`config.mk`:
```
export PLATFORM = asap7
export DESIGN_NAME = ram_sdp_clr_flat
export DESIGN_NICKNAME = d
export VERILOG_FILES = /design/src/rtl/ram_pkg.sv /design/src/rtl/ram_sdp_clr_if.sv /design/src/rtl/ram_clear_fsm.sv /design/src/rtl/ram_sdp_clr.sv /design/src/flat_wrapper.sv
export SDC_FILE = /design/constraint.sdc
export NUM_CORES = 1
export LEC_CHECK = 0
export BUFFER_PORTS_ARGS = -buffer_cell BUFx2_ASAP7_75t_R
export CORE_MARGIN = 1
export CORE_UTILIZATION = 55
export CORNER = TC
export DETAILED_ROUTE_END_ITERATION = 10
export PLACE_DENSITY = 0.73
export SETUP_SLACK_MARGIN = 5.0
export SLEW_MARGIN = 10
export SYNTH_ARGS = -nofsm -noshare
export SYNTH_HDL_FRONTEND = slang
export SYNTH_SLANG_ARGS = --single-unit
```
`constraint.sdc`:
```
# times in ps, capacitances in fF
create_clock -name clk -period 410 [get_ports clk]
set_input_delay 41 -clock clk [delete_from_list [all_inputs] [get_ports clk]]
set_output_delay 41 -clock clk [all_outputs]
set_load 5 [all_outputs]
```
`src/rtl/ram_pkg.sv`:
```
// Shared definitions for the single-clock simple-dual-port RAM family:
// collision-mode encodings and the clear engine state type.
package ram_pkg;

  localparam int unsigned RDW_READ_FIRST  = 0;
  localparam int unsigned RDW_WRITE_FIRST = 1;

  typedef enum logic {
    CLR_IDLE = 1'b0,
    CLR_RUN  = 1'b1
  } clr_state_e;

endpackage

```
`src/rtl/ram_sdp_clr_if.sv`:
```
// User-side port bundle of ram_sdp_clr: clear request, write port, read port.
// The master modport is the client, the slave modport is the RAM.
interface ram_sdp_clr_if #(
  parameter int unsigned D_WIDTH = 16,
  parameter int unsigned A_WIDTH = 5
);

  localparam int unsigned BE_WIDTH = D_WIDTH / 8;

  logic                clear_req;
  logic                busy;
  logic                write_enable;
  logic [A_WIDTH-1:0]  address_write;
  logic [D_WIDTH-1:0]  data_write;
  logic [BE_WIDTH-1:0] byte_enable;
  logic                read_enable;
  logic [A_WIDTH-1:0]  address_read;
  logic [D_WIDTH-1:0]  data_read;
  logic                read_valid;

  modport master (
    output clear_req,
    output write_enable,
    output address_write,
    output data_write,
    output byte_enable,
    output read_enable,
    output address_read,
    input  busy,
    input  data_read,
    input  read_valid
  );

  modport slave (
    input  clear_req,
    input  write_enable,
    input  address_write,
    input  data_write,
    input  byte_enable,
    input  read_enable,
    input  address_read,
    output busy,
    output data_read,
    output read_valid
  );

endinterface

```
`src/rtl/ram_clear_fsm.sv`:
```
// Clear engine: walks every address once writing zero, reporting busy while active.
// Supplies the clear address/strobe that the top-level write mux gives priority to.
module ram_clear_fsm
  import ram_pkg::*;
#(
  parameter int unsigned A_WIDTH        = 5,
  parameter int unsigned CLEAR_ON_RESET = 1
) (
  input  logic               clk,
  input  logic               reset,
  input  logic               clear_req,
  output logic               busy,
  output logic               clr_we_c,
  output logic [A_WIDTH-1:0] clr_addr_c
);

  localparam int unsigned DEPTH = 2 ** A_WIDTH;
  localparam clr_state_e  RST_STATE = (CLEAR_ON_RESET != 0) ? CLR_RUN : CLR_IDLE;

  clr_state_e         state;
  logic [A_WIDTH-1:0] cnt;

  // busy mirrors the state so it is available straight from a flop
  always_ff @(posedge clk or posedge reset) begin
    if (reset) begin
      state <= RST_STATE;
      cnt   <= '0;
      busy  <= (CLEAR_ON_RESET != 0);
    end else begin
      case (state)
        CLR_IDLE: begin
          if (clear_req) begin
            state <= CLR_RUN;
            cnt   <= '0;
            busy  <= 1'b1;
          end
        end
        CLR_RUN: begin
          cnt <= cnt + A_WIDTH'(1);
          if (cnt == A_WIDTH'(DEPTH - 1)) begin
            state <= CLR_IDLE;
            busy  <= 1'b0;
          end
        end
        default: begin
          state <= CLR_IDLE;
          cnt   <= '0;
          busy  <= 1'b0;
        end
      endcase
    end
  end

  // Held reset must not leave the array being rewritten at the parked address
  assign clr_we_c   = (state == CLR_RUN) && !reset;
  assign clr_addr_c = cnt;

endmodule

```
`src/rtl/ram_sdp_clr.sv`:
```
// Single-clock simple-dual-port RAM with byte-lane writes, selectable read
// latency and read-during-write mode, plus a built-in full-array clear engine.
module ram_sdp_clr
  import ram_pkg::*;
#(
  parameter int unsigned D_WIDTH        = 16,
  parameter int unsigned A_WIDTH        = 5,
  parameter int unsigned RD_LATENCY     = 1,
  parameter int unsigned RDW_MODE       = 0,
  parameter int unsigned CLEAR_ON_RESET = 1
) (
  input logic           clk,
  input logic           reset,
  ram_sdp_clr_if.slave  bus
);

  localparam int unsigned DEPTH    = 2 ** A_WIDTH;
  localparam int unsigned BE_WIDTH = D_WIDTH / 8;

  generate
    if ((D_WIDTH % 8) != 0) begin : g_bad_width
      $error("ram_sdp_clr: D_WIDTH must be a multiple of 8");
    end
    if ((RD_LATENCY != 1) && (RD_LATENCY != 2)) begin : g_bad_latency
      $error("ram_sdp_clr: RD_LATENCY must be 1 or 2");
    end
  endgenerate

  logic [D_WIDTH-1:0] mem [DEPTH];

  logic               busy;
  logic               clr_we_c;
  logic [A_WIDTH-1:0] clr_addr_c;

  ram_clear_fsm #(
    .A_WIDTH        (A_WIDTH),
    .CLEAR_ON_RESET (CLEAR_ON_RESET)
  ) u_clear_fsm (
    .clk        (clk),
    .reset      (reset),
    .clear_req  (bus.clear_req),
    .busy       (busy),
    .clr_we_c   (clr_we_c),
    .clr_addr_c (clr_addr_c)
  );

  assign bus.busy = busy;

  logic wr_acc_c;
  logic rd_acc_c;

  assign wr_acc_c = bus.write_enable && !busy && !reset;
  assign rd_acc_c = bus.read_enable  && !busy && !reset;

  logic [D_WIDTH-1:0] wr_old_c;
  logic [D_WIDTH-1:0] wr_merged_c;
  logic [D_WIDTH-1:0] rd_word_c;

  assign wr_old_c = mem[bus.address_write];

  // Byte-lane merge: disabled lanes keep the stored value
  always_comb begin
    wr_merged_c = wr_old_c;
    for (int i = 0; i < BE_WIDTH; i++) begin
      if (bus.byte_enable[i]) begin
        wr_merged_c[8*i +: 8] = bus.data_write[8*i +: 8];
      end
    end
  end

  // Write-first collisions forward the merged word; read-first sees the old array value
  always_comb begin
    rd_word_c = mem[bus.address_read];
    if ((RDW_MODE == RDW_WRITE_FIRST) && wr_acc_c &&
        (bus.address_write == bus.address_read)) begin
      rd_word_c = wr_merged_c;
    end
  end

  // Array has no reset; the clear engine owns the port while busy
  always_ff @(posedge clk) begin
    if (clr_we_c) begin
      mem[clr_addr_c] <= '0;
    end else if (wr_acc_c) begin
      mem[bus.address_write] <= wr_merged_c;
    end
  end

  logic               s1_vld;
  logic [D_WIDTH-1:0] s1_data;

  always_ff @(posedge clk or posedge reset) begin
    if (reset) begin
      s1_vld  <= 1'b0;
      s1_data <= '0;
    end else begin
      s1_vld <= rd_acc_c;
      if (rd_acc_c) begin
        s1_data <= rd_word_c;
      end
    end
  end

  generate
    if (RD_LATENCY == 2) begin : g_lat2
      logic               s2_vld;
      logic [D_WIDTH-1:0] s2_data;

      always_ff @(posedge clk or posedge reset) begin
        if (reset) begin
          s2_vld  <= 1'b0;
          s2_data <= '0;
        end else begin
          s2_vld <= s1_vld;
          if (s1_vld) begin
            s2_data <= s1_data;
          end
        end
      end

      assign bus.data_read  = s2_data;
      assign bus.read_valid = s2_vld;
    end else begin : g_lat1
      assign bus.data_read  = s1_data;
      assign bus.read_valid = s1_vld;
    end
  endgenerate

endmodule

```
`src/flat_wrapper.sv`:
```
// flat-port wrapper written by rule: the top's interface ports become plain ports
module ram_sdp_clr_flat import ram_pkg::*;
#(
  parameter int unsigned D_WIDTH        = 16,
  parameter int unsigned A_WIDTH        = 5,
  parameter int unsigned RD_LATENCY     = 1,
  parameter int unsigned RDW_MODE       = 0,
  parameter int unsigned CLEAR_ON_RESET = 1
)
  (clk, reset, bus_clear_req, bus_write_enable, bus_address_write, bus_data_write, bus_byte_enable, bus_read_enable, bus_address_read, bus_busy, bus_data_read, bus_read_valid);
  ram_sdp_clr_if #(.D_WIDTH(D_WIDTH), .A_WIDTH(A_WIDTH)) bus_i ();
  input logic clk;
  input logic reset;
  input wire logic [$bits(bus_i.clear_req)-1:0] bus_clear_req;
  input wire logic [$bits(bus_i.write_enable)-1:0] bus_write_enable;
  input wire logic [$bits(bus_i.address_write)-1:0] bus_address_write;
  input wire logic [$bits(bus_i.data_write)-1:0] bus_data_write;
  input wire logic [$bits(bus_i.byte_enable)-1:0] bus_byte_enable;
  input wire logic [$bits(bus_i.read_enable)-1:0] bus_read_enable;
  input wire logic [$bits(bus_i.address_read)-1:0] bus_address_read;
  output wire logic [$bits(bus_i.busy)-1:0] bus_busy;
  output wire logic [$bits(bus_i.data_read)-1:0] bus_data_read;
  output wire logic [$bits(bus_i.read_valid)-1:0] bus_read_valid;
  assign bus_i.clear_req = bus_clear_req;
  assign bus_i.write_enable = bus_write_enable;
  assign bus_i.address_write = bus_address_write;
  assign bus_i.data_write = bus_data_write;
  assign bus_i.byte_enable = bus_byte_enable;
  assign bus_i.read_enable = bus_read_enable;
  assign bus_i.address_read = bus_address_read;
  assign bus_busy = bus_i.busy;
  assign bus_data_read = bus_i.data_read;
  assign bus_read_valid = bus_i.read_valid;
  ram_sdp_clr #(.D_WIDTH(D_WIDTH), .A_WIDTH(A_WIDTH), .RD_LATENCY(RD_LATENCY), .RDW_MODE(RDW_MODE), .CLEAR_ON_RESET(CLEAR_ON_RESET)) u_core (.clk(clk), .reset(reset), .bus(bus_i));
endmodule
```
# --- Word-level counts from Yosys, hierarchy flattened ---
# Memories as Yosys holds them, arrays and structs flattened. A register that Yosys moved wholly into a read port is not among the register bits.
# Index checks and enable logic that the tools add are counted.
word_totals:
  regBits: 8
  ram_bits: 512
  input_bits: 33
  out_inout_bits: 18
  wordCells: 41
  mem_count: 1
op_classes:
  n_addsub: 1
  n_eq_ne: 5
  n_mux: 18
  n_bitwise: 1
  reduce_logical: 11
mem_list:
  columns: ["memory", "words", "width", "read_ports", "rd_clocked_by_memory_dff", "wr", "line_no", "text"]
  rows:
  - ["u_core.mem", 32, 16, 1, 1, 1, "ram_sdp_clr.sv:29", "logic [D_WIDTH-1:0] mem [DEPTH];"]
ops:
  columns: ["op", "count"]
  rows:
  - ["$mux W16", 1]
  - ["$mux W8", 2]
  - ["$reduce_or A16 Y1", 1]
  - ["$mux W5", 2]
  - ["$pmux W5 S2", 1]
  - ["$mux W1", 9]
  - ["$reduce_and A2 Y1", 3]
  - ["$add A5 B1 Y5 const B", 1]
  - ["$eq A5 B5 Y1 const B", 1]
  - ["$logic_and A1 B1 Y1", 5]
  - ["$pmux W1 S2", 2]
  - ["$logic_not A1 Y1", 2]
  - ["$mux W2", 1]
  - ["$ne A1 B1 Y1 const B", 2]
  - ["$ne A2 B1 Y1 const B", 1]
  - ["$ne A2 B2 Y1 const B", 1]
  - ["$not A1 Y1", 1]

# --- Depth between registers and ports, before layout ---
# Gate-level depths: netlist of run 1.
depth:
  depth_word: 9
  mapped_depth: 11
  depth_no_buf: 6

# --- By module ---
# A second synthesis of run 1 with hierarchy kept.
unflattened:
  cells_unflattened: 2873
  hier_area_um2: 377.287
modules_own_cells:
  columns: ["mod", "instances", "cells_per_inst", "area_each_um2", "seq_area_each_um2"]
  rows:
  - ["ram_sdp_clr", 1, 2834, 371.965, 155.744]
  - ["ram_clear_fsm", 1, 39, 5.322, 2.654]

# --- Worst setup path after synthesis of run 1 ---
# Ideal clock, no wire load.
synth_timing:
  path_kind: "register to register"
  start: "reg u_core.u_clear_fsm.busy"
  end: "mem u_core.mem[6][14]"
  setup_ps: 18.0
  arrival_ps: 328.4
  t_required_ps: 392.0
  setup_slack_ps: 63.7
  path_stages_with_launch: 11
  path_buffers: 4
  synth_period_minus_slack_ps: 346.3
  path_cell_list: "DFFASRHQNx1 -> AND2x2 -> AND4x2 -> BUFx4f -> OR4x1 -> BUFx2 -> AO221x1 -> BUFx6f -> BUFx6f -> NAND2x1 -> OA21x2"
synth_via:
  elab_chain_len: 9
  elab_cells_between_ends: 12
  classes_between: "mux (6); reduce/logical (6)"
synth_lines:
  columns: ["element", "line_no", "text"]
  rows:
  - ["start, declared", "ram_clear_fsm.sv:12", "output logic busy,"]
  - ["start signal, assigned", "ram_clear_fsm.sv:28", "busy <= (CLEAR_ON_RESET != 0);"]
  - ["$logic_not A1 Y1 *", "ram_sdp_clr.sv:52", "assign wr_acc_c = bus.write_enable && !busy && !reset;"]
  - ["$logic_and A1 B1 Y1 * (2 in series)", "ram_sdp_clr.sv:52", null]
  - ["$mux W1 *", "ram_sdp_clr.sv:84", "end else if (wr_acc_c) begin"]
  - ["$mux W1 *", "ram_sdp_clr.sv:82", "if (clr_we_c) begin"]
  - ["$mux W1 (implied by the code) *", "ram_sdp_clr.sv:85", "mem[bus.address_write] <= wr_merged_c;"]
  - ["$reduce_and A2 Y1 (no source line)", null, null]
  - ["$reduce_or A16 Y1 (no source line)", null, null]
  - ["$mux W16 (no source line) (tied with other cells)", null, null]
  - ["end, declared", "ram_sdp_clr.sv:29", null]
# Every way passes the cells marked *; elsewhere a longest branch is shown, timed or not.

# --- Worst setup path after layout of run 1 ---
layout_timing:
  start: "reg u_core.u_clear_fsm.state"
  end: "mem u_core.mem[25][6]"
layout_via:
  elab_chain_len: 6
  elab_cells_between_ends: 11
  classes_between: "mux (7); reduce/logical (4)"
layout_lines:
  columns: ["element", "line_no", "text"]
  rows:
  - ["start, declared", "ram_clear_fsm.sv:20", "clr_state_e state;"]
  - ["start signal, assigned", "ram_clear_fsm.sv:26", "state <= RST_STATE;"]
  - ["start signal, assigned", "ram_clear_fsm.sv:33", "state <= CLR_RUN;"]
  - ["start signal, assigned", "ram_clear_fsm.sv:41", "state <= CLR_IDLE;"]
  - ["$logic_and A1 B1 Y1 *", "ram_clear_fsm.sv:55", "assign clr_we_c = (state == CLR_RUN) && !reset;"]
  - ["$mux W1", "ram_sdp_clr.sv:82", null]
  - ["$mux W1 (implied by the code)", "ram_sdp_clr.sv:85", null]
  - ["$reduce_and A2 Y1 (no source line)", null, null]
  - ["$reduce_or A16 Y1 (no source line)", null, null]
  - ["$mux W16 (no source line) (tied with other cells)", null, null]
# Marks and branches as above.

==> results.py, run 1 <==
metrics = {
    "timing": {
        "rsz0062_at_grt": "no",
        "layout_setup_ws_ps": 16.5,
        "clock_skew_ps": 13.3,
        "tns_ps": 0,
        "holdWs_ps": 6.06,
        "setup_viol": 0,
        "fin_crit_sh": 0.960,
        "maxSlewHeadroom": 0.324,
        "fmax_mhz": 2540,
        "min_period_ps": 393,
        "drv_slew": 0,
        "tightest_slew_ps": 216,
        "timing_hold_violations_final": 0,
    },
    "floorplanning": {
        "io_pins": 51,
        "die_w_um": 28.2,
        "die_h_um": 28.2,
        "rows": 96,
        "die_area_sq_um": 796,
        "core_sq_um": 677,
        "start_util": 0.558,
    },
    "clock_tree": {
        "cts-resized-gates": 0,
        "clk_pin_slew_ps": 18,
        "cts_buffers": 30,
        "cts_buffer_depth": 3,
        "cts_tree": "built",
        "htreeDepth": 1,
        "clk_latency_ps": 103,
        "clockRootBuffer": "BUFx8",
        "cts_sinks": 536,
    },
    "placed_design": {
        "hpwl_mm": 4.94,
        "gp_congestion": 0.589,
        "pre_cts_ws_ps": 4.57,
        "port_buffers": 50,
    },
    "setup_path": {
        "cp.arrival_ps": 476,
        "cp-end-kind": "flip-flop",
        "worstPathRequired_ps": 492,
        "startpoint_type": "flip-flop",
        "timing.rr.end": "u_core.mem[25][6]",
        "crit_fanout": 16,
        "r2r_setup_slack_ps": 17,
        "ff2ff_path_depth": 7,
        "timing.rr.start": "u_core.u_clear_fsm.state",
        "path_class": "flip-flop to flip-flop",
    },
    "pwr": {
        "pwr-share-comb": 0.331,
        "p_int_uw": 5030,
        "leakage_uw": 0.324,
        "p_switching_uw": 2100,
        "switching_share": 0.295,
        "seqPwrFrac": 0.498,
        "p_clk_frac": 0.171,
        "p_per_area_mw_per_mm2": 18500,
        "irDropWorstVdd_mv": 5.37,
    },
    "detailed_routing": {
        "wirelength_mm": 7.77,
        "ant_nets": 0,
        "vias": 24700,
        "dr.first_iter.drc_count": 600,
        "post-route-drc-count": 0,
        "viasPerCell": 8.15,
        "wl_per_cell_um": 2.57,
        "dr.pass1.iters": 4,
    },
    "cells_and_area": {
        "multiInputGateArea_sq_um": 186,
        "regArea_sq_um": 158,
        "n_antenna_cell": 0,
        "post-route-util": 0.570,
        "final_common_cell": "NAND2x1",
        "fillers": 3369,
        "final_cell_mix": "NAND2x1, OA21x2, DFFHQNx1, INVx1, OA211x2",
        "final_nets": 2799,
        "drive_gt1_frac": 0.346,
        "area_growth_pct": 2.22,
    },
    "synthesis": {
        "synthesis.area_sq_um": 378,
        "synth_top_flop_cell": "DFFHQNx1",
        "async_flop_share": 0.0448,
        "syn_area_per_cell_sq_um": 0.133,
        "synth_seq_cells": 536,
        "ys_warn_count": 1,
        "synth.distinct_cells": 38,
        "synth_seq_area_share": 0.419,
        "synthCells": 2846,
    },
    "global_routing": {
        "grt_usage": 0.114,
        "overflow": 0,
        "grt_pass1_vias": 21900,
        "grt_max_degree": 77,
        "grt_pass1_wl_mm": 11.9,
    },
    "hold_path": {
        "hold_path_class": "input pin to asynchronous set/reset pin",
    },
    "outcome": {
        "status": "completed",
    },
    "run": {
        "drv_cap": 0,
    },
}
-- kinds of logic after synthesis --
kind of cell    after synthesis  share of synthesized area
xor+xnor                      3                    0.00127
flops                       536                      0.419
other cells                   1                   0.000116
buf+inv                     437                     0.0882
simple gates               1083                      0.256
compound gates              786                      0.235
-- cells in the mapped netlist (all sizes together) (21+ instances only) --
cell / number / share of area
NAND2: 904 / 0.21
OA21: 519 / 0.14
DFFHQN: 512 / 0.40
BUF: 274 / 0.069
INV: 163 / 0.019
OA211: 128 / 0.040
OR4: 86 / 0.023
AO33: 64 / 0.025
AO211: 24 / 0.015
AO221: 24 / 0.0093
DFFASRHQN: 24 / 0.024
AO21: 23 / 0.0053
AND2: 21 / 0.0049
-- repair_timing --
item,4_1_cts,5_1_grt
hold buffers,9,0
endpoints found under the setup margin,30,0
hold endpoints to repair,53,0
setup buffers,2,0
-- sequential cells by signal, indices dropped and copies added, names as in the netlist --
signal                         cells
u_core.mem                       512
u_core.u_clear_fsm.busy            1
u_core.bus.read_valid              1
u_core.bus.data_read              16
u_core.u_clear_fsm.state           1
u_core.u_clear_fsm.clr_addr_c      5
-- routing by layer --
layer,routed length (um),vias up,share of wire,track usage
M7,0,-,0,0
M6,0,0,0,0
M5,114,0,0.015,0.0136
M4,768,96,0.099,0.0176
M3,3740,1330,0.48,0.230
M2,3150,13900,0.40,0.293
M1,-,9365,-,-
-- stage by stage --
step	std cells	total power, uW	instance area [sq um]
detailed placement	2964	5930	372
floorplan	2869	5730	379
CTS	3028	7130	386
finish	3028	7130	386
global route	3028	7330	386
global placement	2964	5900	372
-- final cells by class --
type / instances / share of cell area
Tie cell: 24 / 0.00272
Tap cell: 241 / 0.0182
Sequential cell: 536 / 0.410
Multi-Input combinational cell: 1872 / 0.482
Clock inverter: 6 / 0.00208
Timing Repair Buffer: 139 / 0.0330
Clock buffer: 47 / 0.0333
Inverter: 163 / 0.0188
-- power groups by stage --
stage          registers (uW)  logic, uW  clock network (uW)
2_1_floorplan            3530       2200                   0
3_3_place_gp             3600       2300                   0
3_5_place_dp             3600       2330                   0
4_1_cts                  3550       2350                1230
5_1_grt                  3590       2470                1270
6_report                 3550       2360                1220
-- worst max-delay path by stage --
stage,from,to,cells past startpoint
floorplan,u_core.u_clear_fsm.busy,u_core.mem[6][14],10
global placement,u_core.u_clear_fsm.state,u_core.mem[26][15],7
detailed placement,u_core.u_clear_fsm.state,u_core.mem[26][3],7
CTS,u_core.u_clear_fsm.state,u_core.mem[25][6],7
global route,u_core.u_clear_fsm.state,u_core.mem[25][6],7
finish,u_core.u_clear_fsm.state,u_core.mem[25][6],7
-- critical path, cell delays in order (launching register included) --
cell and delay, ps:
DFFASRHQNx1 78, INVx5 23, OR4x1 62, OR4x1 80
AO221x1 44, BUFx3 34, NAND2x1 20, OA21x2 24
Power figures use the tool's default switching activity.
==> run 2, diff against run 1 <==
--- a/config.mk
+++ b/config.mk
@@ -7,3 +7,3 @@
 export LEC_CHECK = 0
-export BUFFER_PORTS_ARGS = -buffer_cell BUFx2_ASAP7_75t_R
+export BUFFER_PORTS_ARGS = -buffer_cell BUFx4_ASAP7_75t_R
 export CORE_MARGIN = 1
@@ -12,2 +12,3 @@
 export DETAILED_ROUTE_END_ITERATION = 10
+export GPL_TIMING_DRIVEN = 0
 export PLACE_DENSITY = 0.73
--- a/constraint.sdc
+++ b/constraint.sdc
@@ -4,2 +4,2 @@
 set_output_delay 41 -clock clk [all_outputs]
-set_load 5 [all_outputs]
+set_load 2 [all_outputs]
==> results.py, run 2 (synthesis results as in run 1) <==
metrics = {
    "floorplanning": {
        "start_util": 0.558,
        "die_w_um": 28.2,
        "die_area_sq_um": 796,
        "die_h_um": 28.2,
        "io_pins": 51,
        "rows": 96,
        "core_sq_um": 677,
    },
    "timing": {
        "rsz0062_at_grt": "no",
        "tightest_slew_ps": 146,
        "fin_crit_sh": 0.964,
        "layout_setup_ws_ps": 14.7,
        "clock_skew_ps": 12.4,
        "drv_slew": 0,
        "min_period_ps": 395,
        "fmax_mhz": 2530,
        "setup_viol": 0,
        "timing_hold_violations_final": 0,
        "holdWs_ps": 9.34,
        "maxSlewHeadroom": 0.543,
    },
    "hold_path": {
        "hold_path_class": "input pin to flip-flop",
        "whs_path_depth": 4,
    },
    "setup_path": {
        "worstPathRequired_ps": 495,
        "cp-end-kind": "flip-flop",
        "crit_fanout": 10,
        "path_class": "flip-flop to flip-flop",
        "cp.arrival_ps": 480,
        "startpoint_type": "flip-flop",
        "ff2ff_path_depth": 9,
    },
    "placed_design": {
        "port_buffers": 47,
        "pre_cts_ws_ps": -33.6,
        "gp_congestion": 0.653,
        "hpwl_mm": 7.75,
        "place_inst": 3157,
    },
    "pwr": {
        "pwr-share-comb": 0.346,
        "seqPwrFrac": 0.495,
        "p_per_area_mw_per_mm2": 17700,
        "switching_share": 0.303,
        "p_int_uw": 5000,
        "leakage_uw": 0.361,
        "p_switching_uw": 2170,
        "p_clk_frac": 0.159,
        "irDropWorstVdd_mv": 6.12,
    },
    "cells_and_area": {
        "final_common_cell": "NAND2x1",
        "area_growth_pct": 7.18,
        "fillers": 3425,
        "n_antenna_cell": 0,
        "post-route-util": 0.598,
        "drive_gt1_frac": 0.391,
        "regArea_sq_um": 158,
        "final_cell_mix": "NAND2x1, OA21x2, DFFHQNx1, BUFx2, INVx1",
        "largest_register": "u_core.mem",
        "final_nets": 3003,
        "largest_reg_flops": 512,
        "final_cells": 3234,
        "multiInputGateArea_sq_um": 186,
    },
    "detailed_routing": {
        "post-route-drc-count": 0,
        "viasPerCell": 8.44,
        "dr.pass1.iters": 4,
        "wirelength_mm": 10.6,
        "dr.first_iter.drc_count": 762,
        "wl_m4_mm": 1.46,
        "wl_m3_mm": 4.99,
        "wl_per_cell_um": 3.29,
        "wl_m2_mm": 3.85,
        "vias": 27300,
        "ant_nets": 0,
    },
    "clock_tree": {
        "clockRootBuffer": "BUFx8",
        "cts_tree": "built",
        "cts_buffers": 29,
        "clk_latency_ps": 105,
        "cts-resized-gates": 0,
        "cts_buffer_depth": 3,
        "cts_sinks": 536,
        "clk_pin_slew_ps": 19,
        "htreeDepth": 1,
    },
    "global_routing": {
        "grt_usage": 0.155,
        "grt_pass1_wl_mm": 15.0,
        "overflow": 0,
        "grt_pass1_vias": 23600,
        "grt_max_degree": 30,
    },
    "run": {
        "drv_cap": 0,
    },
    "outcome": {
        "status": "completed",
    },
}
-- run 2: worst max-delay path, stage by stage, from the launching register on --
cell and delay (ps):
DFFASRHQNx1 74, AND2x2 35, AND4x2 25, OR3x1 52, BUFx2 48, AO221x1 46, BUFx6f 28, BUFx12f 22
NAND2x1 11, OA21x2 23
-- run 2: worst paths after layout --
check                                             start                       end  slack [ps]
worst max-delay path            u_core.u_clear_fsm.busy         u_core.mem[9][14]          15
worst min-delay path                  bus_data_write[6]         u_core.mem[10][6]           9
worst max register to register  u_core.u_clear_fsm.busy         u_core.mem[9][14]          15
worst min register to register       u_core.mem[14][14]        u_core.mem[14][14]          65
max in group asynchronous                         reset  u_core.u_clear_fsm.state         309
min in group asynchronous                         reset  u_core.bus.data_read[14]          16
-- run 2: repair_timing --
action	in CTS	in global routing
hold buffers	22	0
setup buffers	0	1
setup endpoints to repair	0	2
endpoints found under the hold margin	61	0
-- run 2: power by group through the flow --
stage               Combinational (uW)  Sequential, uW  Clock, uW
floorplan                         2170            3530          0
global placement                  2400            3590          0
detailed placement                2430            3600          0
CTS                               2450            3550       1140
global route                      2570            3580       1180
finish                            2480            3550       1140
-- run 2: metrics by stage --
| step | setup TNS [ps] | power, uW | cell area (sq um) |
|---|---|---|---|
| 2_1_floorplan | 0 | 5700 | 379 |
| 3_3_place_gp | -7887 | 5990 | 391 |
| 3_5_place_dp | -10338 | 6030 | 391 |
| 4_1_cts | 0 | 7140 | 405 |
| 5_1_grt | 0 | 7340 | 405 |
| 6_report | 0 | 7170 | 405 |
-- run 2: cell type report --
class	count	share of cell area
Buffer	274	0.0645
Sequential cell	536	0.391
Inverter	163	0.0178
Clock inverter	14	0.00457
Tie cell	24	0.00259
Clock buffer	40	0.0265
Timing Repair Buffer	70	0.0160
Tap cell	241	0.0174
Multi-Input combinational cell	1872	0.459
-- run 2: layer usage --
| layer | GRT usage | part of all wire |
|---|---|---|
| M2 | 0.377 | 0.36 |
| M3 | 0.310 | 0.47 |
| M4 | 0.0417 | 0.14 |
| M5 | 0.0311 | 0.030 |
| M6 | 0 | 0.00028 |
| M7 | 0 | 0 |
==> run 3, diff against run 2 <==
SYNTH_HIERARCHICAL = 1   (was not set)
SYNTH_MINIMUM_KEEP_SIZE = 0   (was not set)
==> results.py, run 3 <==
metrics = {
    "run": {
        "drv_cap": 0,
    },
    "clock_tree": {
        "cts_tree": "built",
        "clockRootBuffer": "BUFx8",
        "cts_buffer_depth": 3,
        "cts_sinks": 536,
        "clk_pin_slew_ps": 19,
        "clk_latency_ps": 103,
        "cts_buffers": 29,
        "htreeDepth": 1,
    },
    "global_routing": {
        "overflow": 0,
        "grt_pass1_vias": 23700,
        "use_m3": 0.309,
        "m4_usage": 0.0512,
        "grt.m2_usage": 0.357,
        "grt_max_degree": 25,
        "grt_pass1_wl_mm": 14.8,
        "grt_usage": 0.153,
        "grt.busiest_layer": "M2",
    },
    "pwr": {
        "p_clk_frac": 0.150,
        "irDropWorstVdd_mv": 7.59,
        "p_per_area_mw_per_mm2": 18400,
        "seqPwrFrac": 0.497,
        "p_int_uw": 5190,
        "finalPower_uw": 7450,
        "leakage_uw": 0.350,
        "switching_share": 0.303,
        "p_switching_uw": 2260,
        "pwr-share-comb": 0.353,
    },
    "synthesis": {
        "async_flop_share": 0.0448,
        "synth.area.top_cells": "DFFHQNx1, NAND2x1, OA21x2, OA211x2, BUFx2",
        "synthesis.area_sq_um": 377,
        "ys_warn_count": 34,
        "synthCells": 2873,
        "synth_seq_cells": 536,
        "synth_commonest_cells": "NAND2x1, DFFHQNx1, OA21x2",
        "yosysTopAreaCellShare": 0.396,
        "yosysTopAreaCell": "DFFHQNx1",
        "yosysMostFrequentCell": "NAND2x1",
        "syn_area_per_cell_sq_um": 0.131,
        "synth_top_flop_cell": "DFFHQNx1",
        "synth_seq_area_share": 0.420,
        "synth.distinct_cells": 32,
    },
    "setup_path": {
        "worstPathRequired_ps": 503,
        "cpPeakStageDelay_ps": 59,
        "cp.arrival_ps": 493,
        "cpMostUsedCell": "BUFx6f",
        "worst_path_max_delay_cell": "DFFASRHQNx1",
        "startpoint_type": "flip-flop",
        "path_class": "flip-flop to flip-flop",
        "cp_cell_sequence": "BUFx6f -> NOR2x2 -> BUFx6f -> OR4x1 -> BUFx6f -> OR4x1 -> BUFx6f -> AO221x2 -> BUFx6f -> BUFx12f -> BUFx3 -> OA21x2",
        "cp-end-kind": "flip-flop",
        "crit_fanout": 8,
    },
    "detailed_routing": {
        "dr.first_iter.drc_count": 572,
        "post-route-drc-count": 0,
        "wl_m4_mm": 1.49,
        "viasPerCell": 8.35,
        "wl_per_cell_um": 3.20,
        "ant_nets": 0,
        "wirelength_mm": 10.5,
        "vias": 27300,
        "wl_m3_mm": 4.93,
        "wl_m2_mm": 3.67,
        "dr.pass1.iters": 5,
    },
    "timing": {
        "tightest_slew_ps": 212,
        "fin_crit_sh": 0.976,
        "timing_hold_violations_final": 0,
        "maxSlewHeadroom": 0.337,
        "setup_viol": 0,
        "clock_skew_ps": 12.2,
        "rsz0062_at_grt": "yes",
        "drv_slew": 0,
        "tns_ps": 0,
        "fmax_mhz": 2500,
        "min_period_ps": 400,
    },
    "floorplanning": {
        "die_h_um": 28.2,
        "rows": 96,
        "die_w_um": 28.2,
        "die_area_sq_um": 795,
        "core_sq_um": 677,
        "start_util": 0.557,
        "io_pins": 51,
    },
    "placed_design": {
        "hpwl_mm": 7.66,
        "gp_congestion": 0.656,
        "port_buffers": 44,
    },
    "hold_path": {
        "hold_path_class": "input pin to flip-flop",
    },
    "cells_and_area": {
        "largest_reg_flops": 512,
        "final_cell_mix": "NAND2x1, DFFHQNx1, OA21x2, BUFx2, INVx1",
        "area_growth_pct": 7.42,
        "n_antenna_cell": 0,
        "final_nets": 3038,
        "largest_register": "u_core/mem",
        "final_common_cell": "NAND2x1",
        "drive_gt1_frac": 0.382,
    },
    "outcome": {
        "status": "completed",
    },
}
-- run 3: cell count changes after synthesis, sizes merged, moves of 4 or more --
cell,change
AO211,-4
BUF,+6
OR4,-12
AO21,+34
OA211,+4
OR5,+15
AND2,+5
NAND2,-35
INV,+9
NOR2,+35
OA21,-32
-- run 3: layer usage --
layer | vias to the layer above | part of all wire
M7 | - | 0.0015
M5 | 4 | 0.033
M4 | 194 | 0.14
M2 | 15000 | 0.35
M6 | 2 | 0.00019
M1 | 9882 | -
M3 | 2182 | 0.47
-- run 3: worst paths after layout --
| kind | from | endpoint | slack (ps) | cells after the start |
|---|---|---|---|---|
| min in group asynchronous | reset | u_core/u_clear_fsm/state | 9 | 5 |
| max in group asynchronous | reset | u_core/bus.data_read[6] | 319 | 4 |
| setup reg to reg | u_core/u_clear_fsm/state | u_core/mem[26][2] | 10 | 12 |
| hold / removal | bus_data_write[10] | u_core/mem[29][10] | 5 | 3 |
| setup / recovery | u_core/u_clear_fsm/state | u_core/mem[26][2] | 10 | 12 |
| hold reg to reg | u_core/mem[8][15] | u_core/mem[8][15] | 65 | 2 |
-- run 3: stage by stage --
stage | area [sq um] | std cells | worst slack (ps) | utilization | hold slack (ps)
floorplan | 378 | 2895 | 28.4 | - | 35.8
global placement | 390 | 3180 | -15.2 | 0.575 | 65.3
detailed placement | 390 | 3180 | -17.5 | 0.575 | 65.2
CTS | 403 | 3253 | 9.14 | 0.595 | 0.0184
global route | 405 | 3268 | 3.40 | 0.598 | 0.642
finish | 405 | 3268 | 9.72 | 0.598 | 5.43
-- run 3: cell type report --
cell class	count	area [sq um]
Tap cell	241	7.03
Inverter	172	7.54
Timing Repair Buffer	85	7.89
Sequential cell	536	158
Buffer	274	25.2
Tie cell	24	1.05
Fill cell	3449	272
Clock buffer	42	11.0
Multi-Input combinational cell	1883	186
Clock inverter	11	0.831
-- run 3: cells by family (layout without fill, tap and decap cells) --
logic type             Yosys count  after routing  synth area share
buffers and inverters          452            584            0.0867
XOR/XNOR                         1              1          0.000425
AO/OA/AOI/OAI                  790            790             0.234
flip-flops                     536            536             0.420
other                            2             24          0.000232
AND/OR/NAND/NOR               1092           1092             0.259
-- run 3: power by group through the flow --
stage                     sequential [uW]  combinational (uW)  clock, uW
after floorplan                      3680                2290          0
after global placement               3740                2540          0
after detailed placement             3750                2580          0
after CTS                            3700                2600       1120
after global routing                 3740                2730       1160
final                                3700                2630       1120
-- run 3: critical path, delay by kind of cell, from the launching register on --
| kind | cells | cell delay, ps |
|---|---|---|
| flip-flops | 1 | 59 |
| AO/OA/AOI/OAI | 2 | 67 |
| buffers and inverters | 7 | 159 |
| AND/OR/NAND/NOR | 3 | 97 |
-- run 3: timing repair --
item,4_1_cts,5_1_grt
hold buffers,15,4
cloned,0,2
resized for setup,11,18
endpoints found under the setup margin,372,257
pin swaps,4,5
hold endpoints to repair,32,5
setup buffers,5,15
